### src/rtl/apb_master_arbiter.sv
// apb_master_arbiter: shares one APB master port between NUM_REQ requesters.
// Round-robin arbitration, SETUP/ACCESS sequencing, PREADY wait states and an
// optional wait-state timeout that aborts a stalled transfer with an error.
module apb_master_arbiter #(
  parameter int NUM_REQ     = 4,
  parameter int ADDR_W      = 8,
  parameter int DATA_W      = 32,
  parameter int TIMEOUT_CYC = 16
) (
  input  logic                      pclk,
  input  logic                      preset,
  input  logic [NUM_REQ-1:0]        req_valid,
  input  logic [NUM_REQ-1:0]        req_write,
  input  logic [NUM_REQ*ADDR_W-1:0] req_addr,
  input  logic [NUM_REQ*DATA_W-1:0] req_wdata,
  output logic [NUM_REQ-1:0]        req_gnt,
  output logic [NUM_REQ-1:0]        rsp_valid,
  output logic [DATA_W-1:0]         rsp_rdata,
  output logic                      rsp_err,
  output logic                      timeout_evt,
  output logic [ADDR_W-1:0]         paddr,
  output logic                      psel,
  output logic                      penable,
  output logic                      pwrite,
  output logic [DATA_W-1:0]         pwdata,
  input  logic [DATA_W-1:0]         prdata,
  input  logic                      pready,
  input  logic                      pslverr
);

  localparam int IDX_W = $clog2(NUM_REQ);
  localparam int CNT_W = (TIMEOUT_CYC > 0) ? $clog2(TIMEOUT_CYC + 1) : 1;
  localparam logic [CNT_W-1:0] CNT_LAST = CNT_W'((TIMEOUT_CYC > 0) ? (TIMEOUT_CYC - 1) : 0);
  localparam logic [CNT_W-1:0] CNT_MAX  = {CNT_W{1'b1}};

  typedef enum logic [1:0] {
    ST_IDLE   = 2'd0,
    ST_SETUP  = 2'd1,
    ST_ACCESS = 2'd2
  } state_t;

  state_t              state_r, state_s;
  logic [IDX_W-1:0]    last_winner_r, owner_r, winner_s, cand_s;
  logic                found_s, timeout_s, complete_s, arb_pt_s, grant_s;
  logic [CNT_W-1:0]    wait_cnt_r;
  logic [ADDR_W-1:0]   paddr_r;
  logic [DATA_W-1:0]   pwdata_r, rsp_rdata_r;
  logic                psel_r, penable_r, pwrite_r, rsp_err_r, timeout_evt_r;
  logic [NUM_REQ-1:0]  rsp_valid_r;

  // One-hot decode of a requester index.
  function automatic logic [NUM_REQ-1:0] onehot(input logic [IDX_W-1:0] idx);
    logic [NUM_REQ-1:0] v;
    v = {NUM_REQ{1'b0}};
    v[idx] = 1'b1;
    return v;
  endfunction

  // Abort detection: last allowed stalled ACCESS cycle with pready still low.
  always_comb begin
    timeout_s = 1'b0;
    if (TIMEOUT_CYC > 0) begin
      timeout_s = (state_r == ST_ACCESS) && !pready && (wait_cnt_r == CNT_LAST);
    end else begin
      timeout_s = 1'b0;
    end
  end

  // A transfer completes on pready or abort; arbitration happens when idle or completing.
  always_comb begin
    complete_s = (state_r == ST_ACCESS) && (pready || timeout_s);
    arb_pt_s   = !preset && ((state_r == ST_IDLE) || complete_s);
    grant_s    = arb_pt_s && found_s;
  end

  // Round-robin search upward from the requester after the last winner.
  always_comb begin
    found_s  = 1'b0;
    winner_s = {IDX_W{1'b0}};
    cand_s   = {IDX_W{1'b0}};
    for (int k = 1; k <= NUM_REQ; k++) begin
      cand_s = IDX_W'((int'(last_winner_r) + k) % NUM_REQ);
      if (!found_s && req_valid[cand_s]) begin
        found_s  = 1'b1;
        winner_s = cand_s;
      end else begin
        found_s  = found_s;
      end
    end
  end

  // Combinational one-hot grant to the winner at an arbitration point.
  always_comb begin
    req_gnt = {NUM_REQ{1'b0}};
    if (grant_s) begin
      req_gnt = onehot(winner_s);
    end else begin
      req_gnt = {NUM_REQ{1'b0}};
    end
  end

  // Next-state logic for the APB phase sequencer.
  always_comb begin
    state_s = state_r;
    case (state_r)
      ST_IDLE: begin
        if (grant_s) state_s = ST_SETUP;
        else         state_s = ST_IDLE;
      end
      ST_SETUP: state_s = ST_ACCESS;
      ST_ACCESS: begin
        if (complete_s) state_s = grant_s ? ST_SETUP : ST_IDLE;
        else            state_s = ST_ACCESS;
      end
      default: state_s = ST_IDLE;
    endcase
  end

  // State, APB bus registers, arbitration pointer and wait counter.
  always_ff @(posedge pclk) begin
    if (preset) begin
      state_r       <= ST_IDLE;
      psel_r        <= 1'b0;
      penable_r     <= 1'b0;
      pwrite_r      <= 1'b0;
      paddr_r       <= {ADDR_W{1'b0}};
      pwdata_r      <= {DATA_W{1'b0}};
      owner_r       <= {IDX_W{1'b0}};
      last_winner_r <= IDX_W'(NUM_REQ - 1);
      wait_cnt_r    <= {CNT_W{1'b0}};
    end else begin
      state_r   <= state_s;
      psel_r    <= (state_s != ST_IDLE);
      penable_r <= (state_s == ST_ACCESS);
      if (grant_s) begin
        paddr_r       <= req_addr[winner_s*ADDR_W +: ADDR_W];
        pwdata_r      <= req_wdata[winner_s*DATA_W +: DATA_W];
        pwrite_r      <= req_write[winner_s];
        owner_r       <= winner_s;
        last_winner_r <= winner_s;
      end
      if (state_s == ST_SETUP) begin
        wait_cnt_r <= {CNT_W{1'b0}};
      end else if ((state_r == ST_ACCESS) && !pready && (wait_cnt_r != CNT_MAX)) begin
        wait_cnt_r <= wait_cnt_r + CNT_W'(1);
      end
    end
  end

  // Completion response and abort pulse, one cycle after the completing ACCESS.
  always_ff @(posedge pclk) begin
    if (preset) begin
      rsp_valid_r   <= {NUM_REQ{1'b0}};
      rsp_rdata_r   <= {DATA_W{1'b0}};
      rsp_err_r     <= 1'b0;
      timeout_evt_r <= 1'b0;
    end else begin
      timeout_evt_r <= timeout_s;
      if (complete_s) begin
        rsp_valid_r <= onehot(owner_r);
        rsp_rdata_r <= (pready && !pwrite_r) ? prdata : {DATA_W{1'b0}};
        rsp_err_r   <= pready ? pslverr : 1'b1;
      end else begin
        rsp_valid_r <= {NUM_REQ{1'b0}};
      end
    end
  end

  assign paddr       = paddr_r;
  assign pwdata      = pwdata_r;
  assign pwrite      = pwrite_r;
  assign psel        = psel_r;
  assign penable     = penable_r;
  assign rsp_valid   = rsp_valid_r;
  assign rsp_rdata   = rsp_rdata_r;
  assign rsp_err     = rsp_err_r;
  assign timeout_evt = timeout_evt_r;

endmodule
### config.mk
export PLATFORM = ihp-sg13g2
export DESIGN_NAME = apb_master_arbiter
export DESIGN_NICKNAME = d
export VERILOG_FILES = /design/src/rtl/apb_master_arbiter.sv
export SDC_FILE = /design/constraint.sdc
export NUM_CORES = 1
export LEC_CHECK = 0
export ABC_AREA = 1
export BUFFER_PORTS_ARGS = -buffer_cell sg13g2_buf_2
export CAP_MARGIN = 20
export CELL_PAD_IN_SITES_DETAIL_PLACEMENT = 1
export CELL_PAD_IN_SITES_GLOBAL_PLACEMENT = 1
export CORE_MARGIN = 20
export CORE_UTILIZATION = 40
export DETAILED_ROUTE_END_ITERATION = 10
export GPL_ROUTABILITY_DRIVEN = 0
export PLACE_DENSITY = 0.95
export SYNTH_ARGS = -nofsm -noshare
export SYNTH_HDL_FRONTEND = slang
export SYNTH_SLANG_ARGS = --single-unit
### constraint.sdc
create_clock -name pclk -period 3.1 [get_ports pclk]
set_clock_uncertainty 0.2 [all_clocks]
set_input_delay 0.62 -clock pclk [delete_from_list [all_inputs] [get_ports pclk]]
set_output_delay 0.62 -clock pclk [all_outputs]
set_load 0.01 [all_outputs]
## Yosys cells after proc, flatten, opt, wreduce, memory -nomap -nowiden

Cells that the tools add are included.
Widths: inputs -> output; s select.

- Flip-flop bits (word level): 92
- Bits in latches: 0
- RAM bits: 0
- Memory bits (read-only): 0
- Bits of input ports: 204
- Output and inout bits: 85
- Logic and storage cells: 87
- Memories: 0

- Add/sub/neg operators: 5
- $mul: 0
- Divide/modulo/power cells: 0
- $lt $le $gt $ge: 8
- Equal/unequal tests: 6
- Shift operators: 2
- Mux-type cells: 28
- Bitwise logic cells: 1
- Reduce and logical (&&, ||, !) cells: 24

Operators by type and width:

| kind | number |
|---|---|
| $shiftx 128x8->32 | 1 |
| $mux 32 | 1 |
| $shiftx 32x6->8 | 1 |
| $lt 2x3->1 const B | 6 |
| $mux 1 | 13 |
| $logic_and 1x1->1 | 12 |
| $bmux 1 s2 | 5 |
| $mux 2 | 5 |
| $logic_not 1->1 | 6 |
| $pmux 2 s3 | 1 |
| $add 5x1->5 const B | 1 |
| $eq 5x4->1 const B | 1 |
| $ne 5x5->1 const B | 1 |
| $add 2x1->2 const B | 2 |
| $add 2x2->2 const B | 2 |
| $demux 1 s2 | 2 |
| $eq 2x1->1 const B | 2 |
| $eq 2x2->1 const B | 2 |
| $ge 2x1->1 const B | 2 |
| $mux 4 | 1 |
| $reduce_or 2->1 | 2 |
| $logic_not 2->1 | 1 |
| $logic_or 1x1->1 | 2 |
| $reduce_bool 2->1 | 1 |
| $not 1->1 | 1 |

## Logic depth before layout (Yosys ltp)

- Word-level depth: 19
- Depth in mapped cells: 18
- Depth with buffers taken out: 15

## Worst setup path before layout

OpenSTA, ideal clock, no wires.

- Kind: input-to-output
- From: in req_valid[3]
- To: out req_gnt[2]
- Arrival time: 1.402 ns
- Data required time: 2.280 ns
- Setup slack: 0.878 ns
- Cell stages on the path: 11
- Buffers on the path: 2
- Cell sequence: nor2_1 -> nor2_2 -> nand2_2 -> nand2_2 -> nor2_2 -> nand2_2 -> nand3_1 -> buf_8 -> buf_8 -> nand2_1 -> nor2_1

- Cells in the longest elaborated chain, start to end: 17
- Elaborated cells between the ends (all ways): 29
- Those cells by class: order compare: 2; mux: 19; reduce/logical: 8

RTL lines:

| item | line | RTL |
|---|---|---|
| start: declaration | 12 | `input logic [NUM_REQ-1:0] req_valid,` |
| $bmux 1 s2 | 83 | `if (!found_s && req_valid[cand_s]) begin` |
| $mux 1 (implied by the code) | 83 |  |
| $mux 1 | 83 |  |
| $logic_not 1->1 | 83 |  |
| $logic_and 1x1->1 | 83 |  |
| $mux 1 | 83 |  |
| $logic_not 1->1 | 83 |  |
| $logic_and 1x1->1 | 83 |  |
| $mux 1 | 83 |  |
| $logic_not 1->1 | 83 |  |
| $logic_and 1x1->1 | 83 |  |
| $mux 2 | 83 |  |
| $lt 2x3->1 (implied by the code) or $ge 2x1->1 (tied branches) | 55 | `v[idx] = 1'b1;` |
| $logic_and 1x1->1 (implied by the code) | 55 |  |
| $mux 1 (implied by the code) | 55 |  |
| $demux 1 s2 | 55 |  |
| $mux 4 (*) | 95 | `if (grant_s) begin` |
| end: declaration | 16 | `output logic [NUM_REQ-1:0] req_gnt,` |

Every way passes the cells marked *; elsewhere a longest branch is shown, timed or not. The select of a mux whose other input is x is not followed.

## Worst setup path after layout

- From: reg last_winner_r[0]
- To: out req_gnt[2]

- Cells in the longest elaborated chain, start to end: 18
- Elaborated cells between the ends (all ways): 33
- Those cells by class: add/sub: 4; order compare: 2; mux: 19; reduce/logical: 8

RTL lines:

| item | line | RTL |
|---|---|---|
| start: declaration | 43 | `logic [IDX_W-1:0] last_winner_r, owner_r, winner_s, cand_s;` |
| start signal: assignment | 129 | `last_winner_r <= IDX_W'(NUM_REQ - 1);` |
| start signal: assignment | 140 | `last_winner_r <= winner_s;` |
| $add 2x1->2 | 82 | `cand_s = IDX_W'((int'(last_winner_r) + k) % NUM_REQ);` |
| $bmux 1 s2 | 83 |  |
| $mux 1 (implied by the code) | 83 |  |
| $mux 1 | 83 |  |
| $logic_not 1->1 | 83 |  |
| $logic_and 1x1->1 | 83 |  |
| $mux 1 | 83 |  |
| $logic_not 1->1 | 83 |  |
| (+2 left out) | n/a |  |
| $logic_not 1->1 | 83 |  |
| $logic_and 1x1->1 | 83 |  |
| $mux 2 | 83 |  |
| $lt 2x3->1 (implied by the code) or $ge 2x1->1 (tied branches) | 55 |  |
| $logic_and 1x1->1 (implied by the code) | 55 |  |
| $mux 1 (implied by the code) | 55 |  |
| $demux 1 s2 | 55 |  |
| $mux 4 (*) | 95 |  |

Marks and branches as above.

==> summary.md <==
| Metric | Value |
|---|---|
| Fillers | 1990 |
| # IOs | 289 |
| GRT Residual Overflow | 0 |
| Synth Register Bits | just over 90 |
| Crit path max-delay family | simple AND/OR/NAND/NOR gates |
| Antenna violations before repair | 0 |
| Via Count | 6451 |
| Largest net degree at the start of global routing | 17 |
| Max-Cap Viols | 0 |
| Slowest stage delay, CP | between 0.3 and 0.4 ns |
| Worst reg2reg path startpoint | last_winner_r[0]$_SDFFE_PP1P_ |
| Crit path buf inv count | 3 |
| Post CTS Setup Buffer Count | 0 |
| Top cell by count, worst path | nand2_1 |
| WHS Endpoint | rsp_valid[2]$_SDFF_PP0_ |
| CTS sink count | between 90 and 100 |
| Hold WC Path Type | reg -> reg |
| Placed Area | roughly 0.014 mm2 |
| Fraction of layout cells with a size suffix above 1 | 32.4% |
| GRT Overall Usage | 11.0% |
| Fin area | around 0.015 mm2 |
| Die height | 205 um |
| Hold buffers post-CTS | 0 |
| R2R Path End | pwdata[1]$_SDFFE_PP0P_ |
| Metal4 WL post-DR | 1.28 mm |
| Die W | 205 um |
| Area of the multi-input gates | about 0.0052 mm2 |
| Antenna diode count | 0 |
| Root buffer cell | buf_8 |
| CP max-delay cell | nand3_1 |
| Fin nets | 1410 |
| R2r setup slk | roughly 0.65 ns |
| Post-DP HPWL | between 20 and 30 mm |
| CP Launch Point | last_winner_r[0]$_SDFFE_PP1P_ |
| Post-CTS Resized | 0 |
| Max-slew violation count | 0 |
| Clock-pin slew on the worst setup and hold paths | around 0.030 ns |
| Global-route wire length before repair | 51.5 mm |
| Residual DRC | 0 |
| Ys Warns | 1 |
| WP data arrival | between 1.5 and 2 ns |
| Metal3 wire length | approximately 15 mm |
| RSZ-0062 raised after global routing | no |
| CTS tree | done |
| Pwr per Cell Area | about 370 mW/mm2 |
| Cell chain of the critical path | buf_1, inv_2, nor2_1, nor2_2, nand2_2, nand2_1, nand2_1, nand3_1, nand2_1, nor2_1, buf_2 |
| Routed wire length | around 35 mm |
| Via-per-instance ratio | about 5.3 |
| Cts bufs inserted | 17 |
| TNS Setup | 0 ns |
| Fmax | 0.357 GHz |
| Synth cell types | 27 |
| Avg Inst Size Synth | about 14 um2 |
| Final setup vio count | 0 |
| Measured slew at the worst slew-check pin | roughly 0.41 ns |
| Detail Route Antenna Nets | 0 |
| Final hold vios | 0 |
| Die area | between 0.04 and 0.05 mm2 |
| Pwr Total | 5.42 mW |
| Sequential area share after synthesis | between 40% and 50% |
| Synth Instances | 792 |
| CTS H-tree depth | 4 |
| CP Max Fanout | 7 |
| Core area | 0.0261 mm2 |
| Critical path class | reg -> out |
| Worst EP required | roughly 2.3 ns |
| Vias in the first global route | between 6000 and 7000 |
| Final core utilization | 55.6% |
| Metal2 WL | 18.2 mm |
| # rows | 42 |
| CTS Buffer Depth | 2 |
| Path depth of the worst reg2reg path | 16 |
| Status | finished with violations |
| Final cycle utilization of the critical path | roughly 90% |
| Static leakage | 670 nW |
| Post-Syn Area | 0.0109 mm2 |
| Tapcells | 0 |
| Peak VDD IR | between 6000 and 7000 uV |
| Port bufs | roughly 290 |
| Initial drt markers | between 300 and 400 |
| Max-fanout violation count | 1 |
| Clock Latency Late Sink | 0.30 ns |
| DR pass1 iterations | 5 |
| Startpoint types | flop |
| Failing checks | max-fanout violations |
| Starting density of the core | between 40% and 50% |
| Min-delay src | owner_r[0]$_SDFFE_PP0P_ |
| Area Growth Syn to Fin | 33.7% |
| WL/cell | ~29 um |
| Setup crit end kind | primary output |
| Sequential cell area | about 0.0045 mm2 |
| Min Tclk post-route | 2.80 ns |
| Cells on Worst Hold Path | 1 |
| Rel. slew slack | between 80% and 90% |
## routing by layer
layer   vias to the layer above  track usage [%]  part of all wire (%)
Metal1                     3344                -                     -
Metal4                        0            0.527                   3.7
Metal5                        -                0                     0
Metal3                      141             17.1                    44
Metal2                     2966             27.8                    52
## per-stage QoR
stage / hold slack [ns] / instances / setup slack [ns]
global placement: 0.0548 / 1187 / 0.563
detailed placement: 0.0605 / 1187 / 0.540
CTS: 0.0721 / 1209 / 0.274
floorplan: 0.0490 / 882 / 0.878
global route: 0.0910 / 1209 / 0.132
finish: 0.0723 / 1209 / 0.301
## worst register-to-register path: cells and delay by family, from the launching register on
family / cells / stage delay, ns
buffers and inverters: 4 / 0.75
DFF: 1 / 0.27
and+or+nand+nor: 12 / 1.12
## synthesized netlist by cell type
cell      number  share of area [%]
nand4_1        1               0.10
xor2_1         1               0.13
nand3_1      101                8.4
nor2b_1       42                3.5
o21ai_1       56                4.7
buf_2         14                1.2
nor3_2        18                2.7
tiehi          1              0.067
inv_2          1              0.067
nor2b_2        1               0.12
nand2_1      187                 12
inv_1         55                2.8
a22oi_1        1               0.10
buf_1         17                1.1
nor2_1        61                4.1
nor3_1        31                2.6
xnor2_1        2               0.27
dfrbpq_1      91                 41
buf_16         4                1.7
nor2_2        26                2.6
a21oi_1       15                1.3
nand2b_1       4               0.33
buf_8         18                3.9
a21oi_2       11                1.5
a21o_1         1               0.12
buf_4          5               0.67
nand2_2       27                2.7
## cells in the final DEF, fill, tap and decap left out
| cell | n |
|---|---|
| xnor2_1 | 2 |
| nor2_2 | 26 |
| nand3_1 | 101 |
| tiehi | 91 |
| inv_1 | 60 |
| buf_2 | 291 |
| o21ai_1 | 56 |
| a22oi_1 | 1 |
| nor3_2 | 18 |
| buf_16 | 16 |
| xor2_1 | 1 |
| a21oi_2 | 11 |
| nor2b_2 | 1 |
| nand2_1 | 187 |
| buf_8 | 1 |
| buf_1 | 72 |
| nand4_1 | 1 |
| inv_2 | 1 |
| nand2_2 | 27 |
| nor2b_1 | 42 |
| nor2_1 | 61 |
| nand2b_1 | 4 |
| a21oi_1 | 15 |
| nor3_1 | 31 |
| a21o_1 | 1 |
| dfrbpq_1 | 91 |
## cell type report
cell class                      instances  share of cell area [%]
Clock buffer                           17                    5.15
Clock inverter                          5                   0.187
Inverter                               56                    2.11
Multi-Input combinational cell        586                    35.6
Sequential cell                        91                    30.7
Tie cell                               91                    4.54
Timing Repair Buffer                  363                    21.7
## cell families (layout without fill, tap and decap cells)
logic type / after synthesis / in the layout / share of synthesized area (%)
AOI/OAI and AO/OA: 84 / 84 / 7.60
other: 1 / 91 / 0.0667
xor gates and xnor gates: 3 / 3 / 0.400
DFF: 91 / 91 / 41.0
buffers and inverters: 114 / 441 / 11.4
and+or+nand+nor: 499 / 499 / 39.6
## sequential cells by signal (all words and copies together), names as in the netlist
signal and cells:
timeout_evt 1, pwdata 32, owner_r 2, rsp_err 1
last_winner_r 2, wait_cnt_r 5, paddr 8, state_r 2
rsp_rdata 32, rsp_valid 4, psel 1, pwrite 1
## how the worst max path moves through the flow
stage / depth (start not counted) / endpoint / slack [ns]
floorplan: 11 / req_gnt[2] / 0.88
global placement: 10 / req_gnt[2] / 0.56
detailed placement: 10 / req_gnt[2] / 0.54
CTS: 11 / req_gnt[2] / 0.27
global route: 11 / req_gnt[2] / 0.13
finish: 11 / req_gnt[2] / 0.30
## power by group
group | switching (mW) | internal, mW
logic | 1.54 | 0.815
registers | 0.0757 | 1.85
clock network | 0.365 | 0.777
total | 1.98 | 3.44
Note: power is estimated with default switching activity, not from simulation.
